[config.mk]
export PLATFORM = asap7
export DESIGN_NAME = mis_stim_gen
export DESIGN_NICKNAME = d
export VERILOG_FILES = /design/src/rtl/mis_pkg.sv /design/src/rtl/mis_sync2.sv /design/src/rtl/mis_stim_gen.sv
export SDC_FILE = /design/constraint.sdc
export NUM_CORES = 1
export LEC_CHECK = 0
export BUFFER_PORTS_ARGS = -buffer_cell BUFx2_ASAP7_75t_R
export CAP_MARGIN = 10
export CORE_UTILIZATION = 40
export CORNER = TC
export CTS_CLUSTER_DIAMETER = 50
export DETAILED_ROUTE_END_ITERATION = 7
export PLACE_DENSITY = 0.68
export SETUP_SLACK_MARGIN = 15.0
export SYNTH_ARGS = -nofsm -noshare
export SYNTH_HDL_FRONTEND = slang
export SYNTH_SLANG_ARGS = --single-unit
[constraint.sdc]
# times in ps, capacitances in fF
create_clock -name clk -period 390 [get_ports clk]
set_input_delay 117 -clock clk [delete_from_list [all_inputs] [get_ports clk]]
set_output_delay 117 -clock clk [all_outputs]
set_load 5 [all_outputs]
[src/rtl/mis_pkg.sv]
`default_nettype none
// +----------------------------------------------------------------------+
// | Package : mis_pkg                                                    |
// | Shared types and constants for the MIS NOR stimulus/capture          |
// | sequencer: FSM state encoding, synchronizer depth, default widths.   |
// | Revision: 1.0                                                        |
// +----------------------------------------------------------------------+
package mis_pkg;

  // Sequencer states; 3 bits covers all seven.
  typedef enum logic [2:0] {
    ST_IDLE      = 3'd0,
    ST_PRESET    = 3'd1,
    ST_LAUNCH1   = 3'd2,
    ST_WAIT_SKEW = 3'd3,
    ST_LAUNCH2   = 3'd4,
    ST_MEASURE   = 3'd5,
    ST_DONE      = 3'd6
  } mis_state_e;

  // Number of flops between the asynchronous DUT output and any use of it.
  localparam int SYNC_DEPTH = 2;

  // Default operand widths and measurement limit.
  localparam int DEF_SKEW_W  = 8;
  localparam int DEF_CNT_W   = 16;
  localparam int DEF_TIMEOUT = 1023;

endpackage : mis_pkg
`default_nettype wire

[src/rtl/mis_sync2.sv]
`default_nettype none
// +----------------------------------------------------------------------+
// | Module  : mis_sync2                                                  |
// | Two-flop synchronizer for a single asynchronous bit, synchronous     |
// | active-high reset to 0.                                              |
// | Revision: 1.0                                                        |
// +----------------------------------------------------------------------+
module mis_sync2
  import mis_pkg::*;
(
  input  logic clk,
  input  logic rst,
  input  logic async_in,
  output logic sync_out
);

  logic [SYNC_DEPTH-1:0] sync_q;
  logic [SYNC_DEPTH-1:0] sync_d;

  // Shift the raw input into the chain; oldest sample sits in the MSB.
  always_comb begin
    sync_d = {sync_q[SYNC_DEPTH-2:0], async_in};
  end

  // Synchronizer flops, cleared by reset.
  always_ff @(posedge clk) begin
    if (rst) begin
      sync_q <= '0;
    end else begin
      sync_q <= sync_d;
    end
  end

  assign sync_out = sync_q[SYNC_DEPTH-1];

endmodule : mis_sync2
`default_nettype wire

[src/rtl/mis_stim_gen.sv]
`default_nettype none
// +----------------------------------------------------------------------+
// | Module  : mis_stim_gen                                               |
// | Drives the two inputs of an MIS NOR structure with programmable      |
// | polarity and launch skew, watches the synchronized output and        |
// | reports the cycle latency from first launch to first output change.  |
// | Revision: 1.0                                                        |
// +----------------------------------------------------------------------+
module mis_stim_gen
  import mis_pkg::*;
#(
  parameter int SKEW_W  = DEF_SKEW_W,
  parameter int CNT_W   = DEF_CNT_W,
  parameter int TIMEOUT = DEF_TIMEOUT
)
(
  input  logic                     clk,
  input  logic                     rst,
  input  logic                     start,
  input  logic                     dir,
  input  logic signed [SKEW_W-1:0] skew,
  input  logic        [CNT_W-1:0]  hold_cycles,
  input  logic                     myout,
  output logic                     myin_A,
  output logic                     myin_B,
  output logic                     busy,
  output logic                     done,
  output logic                     timeout,
  output logic        [CNT_W-1:0]  latency
);

  // ---------------------------------------------------------------------
  // State and datapath registers
  // ---------------------------------------------------------------------
  mis_state_e                state_q,     state_d;
  logic                      dir_q,       dir_d;
  logic signed [SKEW_W-1:0]  skew_q,      skew_d;
  logic        [CNT_W-1:0]   hold_cnt_q,  hold_cnt_d;
  logic        [SKEW_W-1:0]  skew_cnt_q,  skew_cnt_d;
  logic        [CNT_W-1:0]   lat_cnt_q,   lat_cnt_d;
  logic                      ref_q,       ref_d;
  logic                      det_q,       det_d;
  logic        [CNT_W-1:0]   det_lat_q,   det_lat_d;
  logic                      myin_a_q,    myin_a_d;
  logic                      myin_b_q,    myin_b_d;
  logic                      busy_q,      busy_d;
  logic                      done_q,      done_d;
  logic                      timeout_q,   timeout_d;
  logic        [CNT_W-1:0]   latency_q,   latency_d;

  // Combinational helpers
  logic                      myout_sync;
  logic                      out_changed;
  logic                      skew_zero;
  logic                      b_leads;
  logic        [SKEW_W-1:0]  skew_mag;
  logic        [CNT_W-1:0]   hold_load;

  // ---------------------------------------------------------------------
  // Output synchronizer: myout is asynchronous to clk
  // ---------------------------------------------------------------------
  mis_sync2 u_sync_myout (
    .clk      (clk),
    .rst      (rst),
    .async_in (myout),
    .sync_out (myout_sync)
  );

  // Decode the captured skew and the requested hold length.
  always_comb begin
    skew_zero = (skew_q == '0);
    b_leads   = skew_q[SKEW_W-1];
    // Two's-complement negate read as unsigned: the most-negative value
    // maps to 2^(SKEW_W-1) cycles without overflow.
    skew_mag  = b_leads ? $unsigned(-skew_q) : $unsigned(skew_q);
    hold_load = (hold_cycles == '0) ? CNT_W'(1) : hold_cycles;
    out_changed = (myout_sync != ref_q);
  end

  // Next-state, counter and registered-output logic.
  always_comb begin
    state_d    = state_q;
    dir_d      = dir_q;
    skew_d     = skew_q;
    hold_cnt_d = hold_cnt_q;
    skew_cnt_d = skew_cnt_q;
    lat_cnt_d  = lat_cnt_q;
    ref_d      = ref_q;
    det_d      = det_q;
    det_lat_d  = det_lat_q;
    myin_a_d   = myin_a_q;
    myin_b_d   = myin_b_q;
    timeout_d  = timeout_q;
    latency_d  = latency_q;

    case (state_q)
      ST_IDLE: begin
        // Operands are frozen here so changes while busy have no effect.
        if (start) begin
          dir_d      = dir;
          skew_d     = skew;
          hold_cnt_d = hold_load;
          state_d    = ST_PRESET;
        end
      end

      ST_PRESET: begin
        if (hold_cnt_q <= CNT_W'(1)) begin
          // Reference level is taken in the final preset cycle.
          ref_d     = myout_sync;
          lat_cnt_d = CNT_W'(1);
          det_d     = 1'b0;
          state_d   = ST_LAUNCH1;
        end else begin
          hold_cnt_d = hold_cnt_q - CNT_W'(1);
        end
      end

      ST_LAUNCH1: begin
        lat_cnt_d  = lat_cnt_q + CNT_W'(1);
        // Counter holds the number of WAIT_SKEW cycles still to spend.
        skew_cnt_d = skew_mag - SKEW_W'(1);
        if (skew_zero) begin
          state_d = ST_MEASURE;
        end else if (skew_mag == SKEW_W'(1)) begin
          state_d = ST_LAUNCH2;
        end else begin
          state_d = ST_WAIT_SKEW;
        end
      end

      ST_WAIT_SKEW: begin
        lat_cnt_d  = lat_cnt_q + CNT_W'(1);
        skew_cnt_d = skew_cnt_q - SKEW_W'(1);
        // An early response is latched; the lagging launch still happens.
        if (out_changed && !det_q) begin
          det_d     = 1'b1;
          det_lat_d = lat_cnt_q;
        end
        if (skew_cnt_d == '0) begin
          state_d = ST_LAUNCH2;
        end
      end

      ST_LAUNCH2: begin
        lat_cnt_d = lat_cnt_q + CNT_W'(1);
        if (det_q) begin
          latency_d = det_lat_q;
          timeout_d = 1'b0;
          state_d   = ST_DONE;
        end else if (out_changed) begin
          latency_d = lat_cnt_q;
          timeout_d = 1'b0;
          state_d   = ST_DONE;
        end else begin
          state_d = ST_MEASURE;
        end
      end

      ST_MEASURE: begin
        lat_cnt_d = lat_cnt_q + CNT_W'(1);
        // A seen change wins over the limit in the same cycle.
        if (out_changed) begin
          latency_d = lat_cnt_q;
          timeout_d = 1'b0;
          state_d   = ST_DONE;
        end else if (lat_cnt_q >= CNT_W'(TIMEOUT)) begin
          latency_d = CNT_W'(TIMEOUT);
          timeout_d = 1'b1;
          state_d   = ST_DONE;
        end
      end

      ST_DONE: begin
        state_d = ST_IDLE;
      end

      default: begin
        state_d = ST_IDLE;
      end
    endcase

    // Input drive levels are registered so they change on the edge that
    // enters the corresponding state.
    if (state_d == ST_PRESET && state_q != ST_PRESET) begin
      myin_a_d = ~dir_d;
      myin_b_d = ~dir_d;
    end else if (state_d == ST_LAUNCH1) begin
      if (skew_zero || !b_leads) begin
        myin_a_d = dir_q;
      end
      if (skew_zero || b_leads) begin
        myin_b_d = dir_q;
      end
    end else if (state_d == ST_LAUNCH2) begin
      myin_a_d = dir_q;
      myin_b_d = dir_q;
    end

    busy_d = (state_d != ST_IDLE);
    done_d = (state_d == ST_DONE);
  end

  // All sequencer state; reset returns every output to 0 and drops any
  // measurement in flight without a done pulse.
  always_ff @(posedge clk) begin
    if (rst) begin
      state_q    <= ST_IDLE;
      dir_q      <= 1'b0;
      skew_q     <= '0;
      hold_cnt_q <= '0;
      skew_cnt_q <= '0;
      lat_cnt_q  <= '0;
      ref_q      <= 1'b0;
      det_q      <= 1'b0;
      det_lat_q  <= '0;
      myin_a_q   <= 1'b0;
      myin_b_q   <= 1'b0;
      busy_q     <= 1'b0;
      done_q     <= 1'b0;
      timeout_q  <= 1'b0;
      latency_q  <= '0;
    end else begin
      state_q    <= state_d;
      dir_q      <= dir_d;
      skew_q     <= skew_d;
      hold_cnt_q <= hold_cnt_d;
      skew_cnt_q <= skew_cnt_d;
      lat_cnt_q  <= lat_cnt_d;
      ref_q      <= ref_d;
      det_q      <= det_d;
      det_lat_q  <= det_lat_d;
      myin_a_q   <= myin_a_d;
      myin_b_q   <= myin_b_d;
      busy_q     <= busy_d;
      done_q     <= done_d;
      timeout_q  <= timeout_d;
      latency_q  <= latency_d;
    end
  end

  assign myin_A  = myin_a_q;
  assign myin_B  = myin_b_q;
  assign busy    = busy_q;
  assign done    = done_q;
  assign timeout = timeout_q;
  assign latency = latency_q;

endmodule : mis_stim_gen
`default_nettype wire
==> results of run 1 <==
-- registers in the layout, indices dropped and copies added (netlist names) --
register / flops
timeout: 1
lat_cnt_q: 16
det_lat_q: 16
skew_cnt_q: 8
skew_q: 8
done: 1
det_q: 1
hold_cnt_q: 16
dir_q: 1
ref_q: 1
latency: 16
busy: 1
u_sync_myout.sync_q: 2
state_q: 3
myin_B: 1
myin_A: 1
-- per-stage QoR --
stage               setup WS [ps]  power, mW  hold WS [ps]  util, %
global route                 16.6      0.864          50.6     44.0
finish                       27.0      0.839          49.4     44.0
detailed placement           30.2      0.675          49.9     43.0
CTS                          29.3      0.840          49.6     44.0
global placement             35.0      0.671          49.5     43.0
floorplan                    49.8      0.643          48.9        -
-- worst register-to-register path, stage by stage (launching register included) --
cell and delay (ps):
DFFHQNx1 75, INVx1 39, OR3x1 53, NOR2x1 32, AO211x2 31, OR3x2 60
AO21x1 34, OA211x2 35
-- Yosys cell counts (2+ instances only) --
library cell and number:
OAI21x1 8, BUFx3 3, XNOR2x2 6, AND2x2 26, DFFHQNx1 93, AOI211x1 15
AOI221x1 3, AND3x1 38, OR4x1 7, AND5x1 2, NOR2x1 20, BUFx6f 3
OR3x1 24, OAI22x1 5, OR5x1 2, INVx1 57, AO32x1 5, NOR3x1 2
AND4x1 13, AND4x2 5, NAND2x1 67, XOR2x2 2, OR3x2 2, BUFx2 32
OR2x2 13, OR5x2 2, BUFx8 3, AO21x1 46, OA22x2 3, AO22x1 4
AOI21x1 26, OA211x2 50, OA21x2 26, AO221x1 2
-- worst paths after layout --
kind | startpoint | to | slack (ps) | cells after the start
worst min register to register | u_sync_myout.sync_q[0] | u_sync_myout.sync_q[1] | 49 | 1
worst max register to register | state_q[2] | lat_cnt_q[9] | 27 | 7
worst min-delay path | u_sync_myout.sync_q[0] | u_sync_myout.sync_q[1] | 49 | 1
worst max-delay path | state_q[2] | lat_cnt_q[9] | 27 | 7
-- report_power, final --
part	switching [mW]	internal, mW	total [mW]
Sequential	0.0301	0.323	0.353
Combinational	0.161	0.150	0.311
Clock	0.0943	0.0805	0.175
-- cells by family after synthesis --
| group | Yosys count | synth area share, % |
|---|---|---|
| simple gates | 225 | 26.3 |
| compound gates | 196 | 29.2 |
| buf+inv | 100 | 8.22 |
| flops | 93 | 34.7 |
| xor+xnor | 8 | 1.64 |
-- final cells by class --
class,count,area (um^2)
fill,965,107
multi-input combinational,429,44.7
sequential,93,27.1
timing repair buffer,68,5.29
tap,102,2.97
inverter,57,2.49
clock buffer,13,1.65
clock inverter,2,0.146
-- routing by layer --
layer | GRT usage (%) | wire length, um | vias up
M1 | - | - | 2275
M2 | 18.2 | 656 | 3105
M3 | 13.7 | 709 | 310
M4 | 2.21 | 146 | 30
M5 | 1.74 | 32 | 0
M6 | 0 | 0 | 0
M7 | 0 | 0 | -
==> metrics.md, run 1 <==
| Metric | Value |
|---|---|
| Outcome | finished clean |
| Max Freq | 2750 MHz |
| Top delay family on crit path | simple AND/OR/NAND/NOR gates |
| Register area share after synthesis | 34.7% |
| Buf/Inv on CP | 1 |
| Most frequent cells in the layout | 93 x DFFHQNx1, 67 x NAND2x1, 57 x INVx1, 50 x OA211x2, 49 x BUFx2 |
| PwrDens | 9950 nW/um^2 |
| CTS root buf | BUFx4 |
| Synth unique cells | between 40 and 50 |
| Die height | 16.0 um |
| Routed wire length | 1550 um |
| Grt ovf | 0 |
| Placed cell areas | around 83 um^2 |
| Mapped Cells | 622 |
| N_diodes | 0 |
| Final setup violation count | 0 |
| Startpoint types | register |
| Largest net degree at the start of global routing | 46 |
| Die X | 16.0 um |
| DRT antenna net count | 0 |
| P&R area growth vs syn | 7.83% |
| Worst VDD drop | around 3.6 mV |
| Fin crit period | 363 ps |
| Placed insts | approximately 750 |
| Full die area | 256 um^2 |
| Vias in the first global route | ~5300 |
| Cts hold-fix bufs | 0 |
| Clk_skew | 4.70 ps |
| Synth area leaders | DFFHQNx1 35%, NAND2x1 7.5%, OA211x2 7.5%, AO21x1 5.1%, AND3x1 4.2% |
| Via count | 5720 |
| Avg Cell Area, Syn | 0.126 um^2 |
| Syn_nets | about 650 |
| Worst slew pin tran | 158 ps |
| Final period utilization | 93.1% |
| Worst path required time | 451 ps |
| RePlAce Congestion | 0.541 |
| Detailed Routing Iterations Pass 1 | 4 |
| Routed WL per cell | 2.02 um |
| Clock Tree Buf Depth | 2 |
| Post-Syn Area | 78.2 um^2 |
| Drt drc | 0 |
| Post-synth top flop | DFFHQNx1 |
| Buffers on Ports | 49 |
| CTS tree | done |
| Cell Rows | 51 |
| Cts repair resizes | 0 |
| Hold WC Path Type | reg -> reg |
| Finished Cell Area | about 84 um^2 |
| Clk sinks | 93 |
| DPL Wire Length | roughly 1100 um |
| Number of synthesized register bits | 93 |
| Initial drt markers | roughly 180 |
| Crit-path cells | INVx1, OR3x1, NOR2x1, AO211x2, OR3x2, AO21x1, OA211x2 |
| Most common cell after layout, fill and taps aside | DFFHQNx1 |
| Total Routing Usage GR | 7.34% |
| Top Ports | 50 |
| First-pass GRT wire length | 2530 um |
| Post-synth ARST share | 0% |
| Max_cap viols | 0 |
| Core ar. | 192 um^2 |
| CTS Buf Count | 9 |
| Crit-path max cell delay | 75 ps |
| Worst path slowest cell | DFFHQNx1 |
| Setup_tns | 0 ps |
| Share of cells above drive strength 1 | 33.7% |
| Initial Util | 40.8% |
| NumNets Final | 687 |
| Fin. max-slew vios | 0 |
| Critical Path AT | 424 ps |
| Leading area contributor after synthesis | DFFHQNx1 |
| Max transition margin | approximately half |
| Crit Path Class | reg -> reg |
| RSZ-0062 raised after global routing | no |
| Static leakage | 77.6 nW |
| Syn. warnings | 1 |
| Clk slew on worst S/H paths | around 26 ps |
| Hold Vio Cnt, Final | 0 |
| Synth top area share | approximately a third |
| DR vias/cell | 7.49 |
| H-tree Lvls | 3 |
| Crit path capture type | register |
| Setup Fix Bufs, Post-CTS | 0 |
| Worst-Skew Late Latency | 66 ps |
| Post-route insts no fill | approximately 760 |
| Crit Path Max Fanout | 17 |
Power figures use the tool's default switching activity.
==> run 2, diff against run 1 <==
Settings changed: ABC_AREA from default to 1.
==> run 2 against run 1 <==
  * Design area up 7.7%
  * Routed wire length down 4.1%
  * Sequential share of layout area down 2.2 points
  * Combinational power down 31%
  * Critical path type unchanged
  * Critical endpoint is now lat_cnt_q[1]
  * Highest routed layer unchanged
==> metrics.md, run 2 <==
| Metric | Value |
|---|---|
| Most frequent CP cell | AOI21x1 |
| Power, Total | 0.697 mW |
| Syn. warnings | 1 |
| Fin. max-slew vios | 0 |
| Top-count cell post-synth | INVx1 |
| Routed WL per cell | 1.73 um |
| H-tree Lvls | 3 |
| Number of synthesized register bits | 93 |
| Placed insts | 838 |
| Die X | about 16 um |
| Fillers | 1031 |
| R2r startpoint | skew_q[1] |
| CP startpoint | skew_q[1] |
| Worst VDD drop | 2.18 mV |
| Outcome | finished clean |
| Worst slew pin tran | about 120 ps |
| Post-synth top flop | DFFHQNx1 |
| Post-Syn Area | 82.3 um^2 |
| Grt ovf | 0 |
| First-pass GRT wire length | 2420 um |
| CTS tree | done |
| Synth unique cells | 33 |
| Top Ports | 50 |
| Max_cap viols | 0 |
| Compound-Gate Fraction of Synth Area | 27.1% |
| M3 WL | 699 um |
| Simple logic cell fraction of the synthesized area | a little over a quarter |
| Max Freq | 2750 MHz |
| Post-route insts no fill | 856 |
| CTS root buf | BUFx4 |
| DPL Wire Length | about 1100 um |
| Register Area | 27.2 um^2 |
| RSZ-0062 raised after global routing | no |
| Worst path required time | 445 ps |
| Wire length on M4 | about 94 um |
| Critical path depth in cells | 12 |
| CTS Buf Count | 9 |
| Critical Path Sink | lat_cnt_q[1] |
| Crit Path Max Fanout | 10 |
| Core ar. | 201 um^2 |
| Static leakage | 86.7 nW |
| Initial drt markers | ~110 |
| Min Hold Slack | 50.5 ps |
| Synth top cells by count | 100 x INVx1, 93 x DFFHQNx1, 78 x NAND2x1 |
| Main combinational cell family by area after synthesis | compound AO/OA/AOI/OAI gates |
| Detailed Routing Iterations Pass 1 | 4 |
| NumNets Final | 777 |
| Crit path capture type | register |
| Vias in the first global route | approximately 5200 |
| Leading area contributor after synthesis | DFFHQNx1 |
| Hold Vio Cnt, Final | 0 |
| Full die area | 267 um^2 |
| Highest metal used | M5 |
| Die height | 16.3 um |
| R2R depth | 12 |
| Synth top area share | 32.9% |
| Most common cell after layout, fill and taps aside | INVx1 |
| Top delay family on crit path | simple AND/OR/NAND/NOR gates |
| Largest net degree at the start of global routing | 33 |
| M2 wire length | ~650 um |
| XOR/XNOR Fraction of Synth Area | under 10% |
| Register area share after synthesis | 32.9% |
| Final period utilization | 93.2% |
| Hold WC Path Type | reg -> reg |
| DRT antenna net count | 0 |
| DR vias/cell | approximately 6.6 |
| Startpoint types | register |
| Buffers on Ports | 49 |
| Post-synth ARST share | 0% |
| Area of the multi-input gates | 47.8 um^2 |
| Via count | 5689 |
| Worst-Skew Late Latency | 67 ps |
| RePlAce Congestion | between 0.5 and 0.6 |
| Worst R2R Setup Slack | 26 ps |
| Routed wire length | around 1500 um |
| Worst path slowest cell | DFFHQNx2 |
| Most frequent cells in the layout | 99 x INVx1, 90 x DFFHQNx1, 76 x NAND2x1, 63 x NOR2x1, 58 x OA21x2 |
| Critical Path AT | 419 ps |
| Max transition margin | 62.7% |
| Total Routing Usage GR | 6.94% |
| Buf/Inv on CP | 2 |
| N_diodes | 0 |
| Crit-path cells | BUFx6f, AOI21x1, XNOR2x2, NOR2x1, NAND2x1, NOR2x1, AOI21x1, AOI21x1, NAND2x2, BUFx4f, AND3x1, OA21x2 |
| Final setup violation count | 0 |
| Synth area leaders | DFFHQNx1 33%, NAND2x1 8.3%, OA21x2 7.2%, NOR2x1 6.7%, AO21x1 5.3% |
| Fin crit period | 364 ps |
| Cell Rows | 52 |
| RR Endpoint | lat_cnt_q[1] |
| P&R area growth vs syn | 10.3% |
| Setup_tns | 0 ps |
| Clock Tree Buf Depth | 2 |
| Mapped Cells | 690 |
| Cts hold-fix bufs | 0 |
| Final Util | 45.2% |
| Avg Cell Area, Syn | 0.119 um^2 |
| Drt drc | 0 |
| Clk_skew | about 4.7 ps |
| PwrDens | 7670 nW/um^2 |
| Synthesized-area fraction occupied by adder cells | 0% |
| Initial Util | 41.0% |
| Clk slew on worst S/H paths | 27 ps |
| Share of cells above drive strength 1 | 34.0% |
| Syn_nets | about 700 |
| Clk sinks | 93 |
| Crit-path max cell delay | 81 ps |
| Crit Path Class | reg -> reg |
run 2: changes by cell type after synthesis, sizes merged, moves of 13 or more:
cell	delta
OA21	+32
NOR2	+48
AND4	-16
OR3	-16
OR2	-13
OA211	-18
INV	+47
NAND2	+14
run 2: per-stage QoR:
| step | area, um^2 | worst slack, ps |
|---|---|---|
| floorplan | 82.3 | 21.6 |
| global placement | 88.8 | 17.8 |
| detailed placement | 88.8 | 12.5 |
| CTS | 90.3 | 20.1 |
| global route | 90.8 | 13.8 |
| finish | 90.8 | 26.3 |
run 2: worst min-delay path by stage:
stage | from | slack, ps | to | depth (start not counted)
final | u_sync_myout.sync_q[0] | 50 | u_sync_myout.sync_q[1] | 1
after global placement | ref_q | 54 | ref_q | 1
after CTS | u_sync_myout.sync_q[0] | 52 | u_sync_myout.sync_q[1] | 1
after global routing | u_sync_myout.sync_q[0] | 51 | u_sync_myout.sync_q[1] | 1
after floorplan | u_sync_myout.sync_q[0] | 49 | u_sync_myout.sync_q[1] | 1
after detailed placement | u_sync_myout.sync_q[0] | 54 | u_sync_myout.sync_q[1] | 1
run 2: final cells by class:
class	count	area share [%]
sequential	93	29.9
multi-input combinational	457	52.6
tap	104	3.34
timing repair buffer	83	7.37
clock buffer	12	1.30
clock inverter	3	0.289
inverter	104	5.15
run 2: layer usage:
metal,track usage (%),up-vias
M2,16.8,3063
M3,13.2,199
M7,0,-
M4,1.76,50
M5,2.19,0
M1,-,2377
M6,0,0
run 2: repair_timing:
item,in CTS,in global routing
resized for setup,3,4
endpoints found under the setup margin,3,9
hold endpoints to repair,0,0
setup buffers,0,3
run 2: cells by family after synthesis:
| group | after synthesis |
|---|---|
| AOI/OAI and AO/OA | 204 |
| xor gates and xnor gates | 20 |
| buffers and inverters | 140 |
| DFF | 93 |
| and+or+nand+nor | 233 |
run 2: power breakdown:
group / internal [mW] / switching (mW)
Combinational: 0.0982 / 0.116
Sequential: 0.308 / 0.0229
Clock: 0.0554 / 0.0968
Total: 0.462 / 0.235
==> run 3, diff against run 2 <==
Settings changed: REMOVE_ABC_BUFFERS from default to 1, SKIP_CTS_REPAIR_TIMING from default to 1.
==> run 3 against run 2 <==
  * Design area increased by 1.5%
  * Core utilization increased by 0.68 points
  * Critical path depth unchanged
  * Routed wire length increased by 2.3%
  * Largest cell class unchanged
==> metrics.md, run 3 (synthesized netlist as in run 2, its figures left out) <==
| Metric | Value |
|---|---|
| Max transition margin | 61.3% |
| Initial Util | 41.0% |
| P&R area growth vs syn | 12.0% |
| CTS tree | done |
| Worst R2R Setup Slack | 27 ps |
| Die height | 16.3 um |
| Final period utilization | 93.2% |
| CTS root buf | BUFx4 |
| Hold WC Path Type | reg -> reg |
| Clk sinks | 93 |
| PwrDens | just under 8000 nW/um^2 |
| Worst VDD drop | approximately 2.5 mV |
| CTS Buf Count | 9 |
| Outcome | finished clean |
| Worst-Skew Late Latency | 68 ps |
| Max_cap viols | 0 |
| Crit path capture type | register |
| Die X | between 15 and 20 um |
| Via count | 5751 |
| Top Ports | 50 |
| Buffers on Ports | 49 |
| N_diodes | 0 |
| Share of cells above drive strength 1 | 34.8% |
| Total Routing Usage GR | between 6 and 7% |
| Setup_tns | 0 ps |
| Fin. max-slew vios | 0 |
| Static leakage | 88.9 nW |
| Clk slew on worst S/H paths | 31 ps |
| Crit Path Class | reg -> reg |
| Hold Vio Cnt, Final | 0 |
| Max Freq | 2750 MHz |
| DR vias/cell | between 6 and 7 |
| RSZ-0062 raised after global routing | no |
| Grt ovf | 0 |
| Routed WL per cell | between 1.5 and 2 um |
| H-tree Lvls | 3 |
| Initial drt markers | around 110 |
| Largest net degree at the start of global routing | 34 |
| DRT antenna net count | 0 |
| Clock Tree Buf Depth | 2 |
| Final Util | 45.9% |
| Cell Rows | 52 |
| Most common cell after layout, fill and taps aside | INVx1 |
| Crit Path Max Fanout | 8 |
| Full die area | 267 um^2 |
| Fin crit period | around 360 ps |
| Routed wire length | around 1500 um |
| Critical Path AT | 418 ps |
| Vias in the first global route | 5233 |
| Worst path required time | 445 ps |
| NumNets Final | 787 |
| Drt drc | 0 |
| Most frequent cells in the layout | 99 x INVx1, 90 x DFFHQNx1, 76 x NAND2x1, 63 x NOR2x1, 58 x OA21x2 |
| Worst slew pin tran | ~120 ps |
| Core ar. | 201 um^2 |
| Clk_skew | 6.15 ps |
| Detailed Routing Iterations Pass 1 | 3 |
| Final setup violation count | 0 |
| DPL Wire Length | 1120 um |
| RePlAce Congestion | 0.535 |
| First-pass GRT wire length | 2430 um |
| Startpoint types | register |
==> run 3: cell type report <==
class | instances | area (um^2)
clock buffers | 12 | 1.44
clock inverters | 3 | 0.525
fillers | 1045 | 109
inverters | 104 | 4.69
multi-input cells | 457 | 47.8
flip-flops and latches | 93 | 27.2
well taps | 104 | 3.03
repair buffers | 93 | 7.54
==> run 3: report_power, final <==
part	switching, mW	total (mW)	internal [mW]	leakage [nW]
logic	0.119	0.221	0.102	65.9
registers	0.0212	0.329	0.308	20.7
clock network	0.100	0.173	0.0729	2.21
==> run 3: routing by layer <==
metal,vias to the layer above,global-route usage (%),wire (um)
M1,2397,-,-
M2,3102,17.1,662
M3,214,13.4,714
M4,38,1.73,106
M5,0,1.76,32
M6,0,0,0
M7,-,0,0
==> run 3: worst max-delay path, cell delays in order, from the launching register on <==
cell and delay (ps):
DFFHQNx2 80, BUFx3 29, AOI21x1 13, XNOR2x2 30, NOR2x1 18, NAND2x1 18, NOR2x1 16, AOI21x1 19
AOI21x1 21, NAND2x2 31, BUFx6f 27, AND3x1 24, OA21x2 22
==> run 3: final timing paths <==
check,from,end,cells after the start
worst max-delay path,skew_q[1],lat_cnt_q[3],12
worst min-delay path,u_sync_myout.sync_q[0],u_sync_myout.sync_q[1],1
worst max register to register,skew_q[1],lat_cnt_q[3],12
worst min register to register,u_sync_myout.sync_q[0],u_sync_myout.sync_q[1],1
==> run 3: stage by stage <==
step                      hold slack [ps]  power, mW  area [um^2]  std cells  worst slack, ps
final                                48.1      0.723         92.2        866             26.7
after global routing                 50.8      0.746         92.2        866             14.1
after CTS                            48.7      0.720         91.1        855             10.2
after detailed placement             49.2      0.557         89.1        840             11.1
after global placement               49.6      0.557         89.1        840             18.9
after floorplan                      47.7      0.518         79.5        654            -73.6
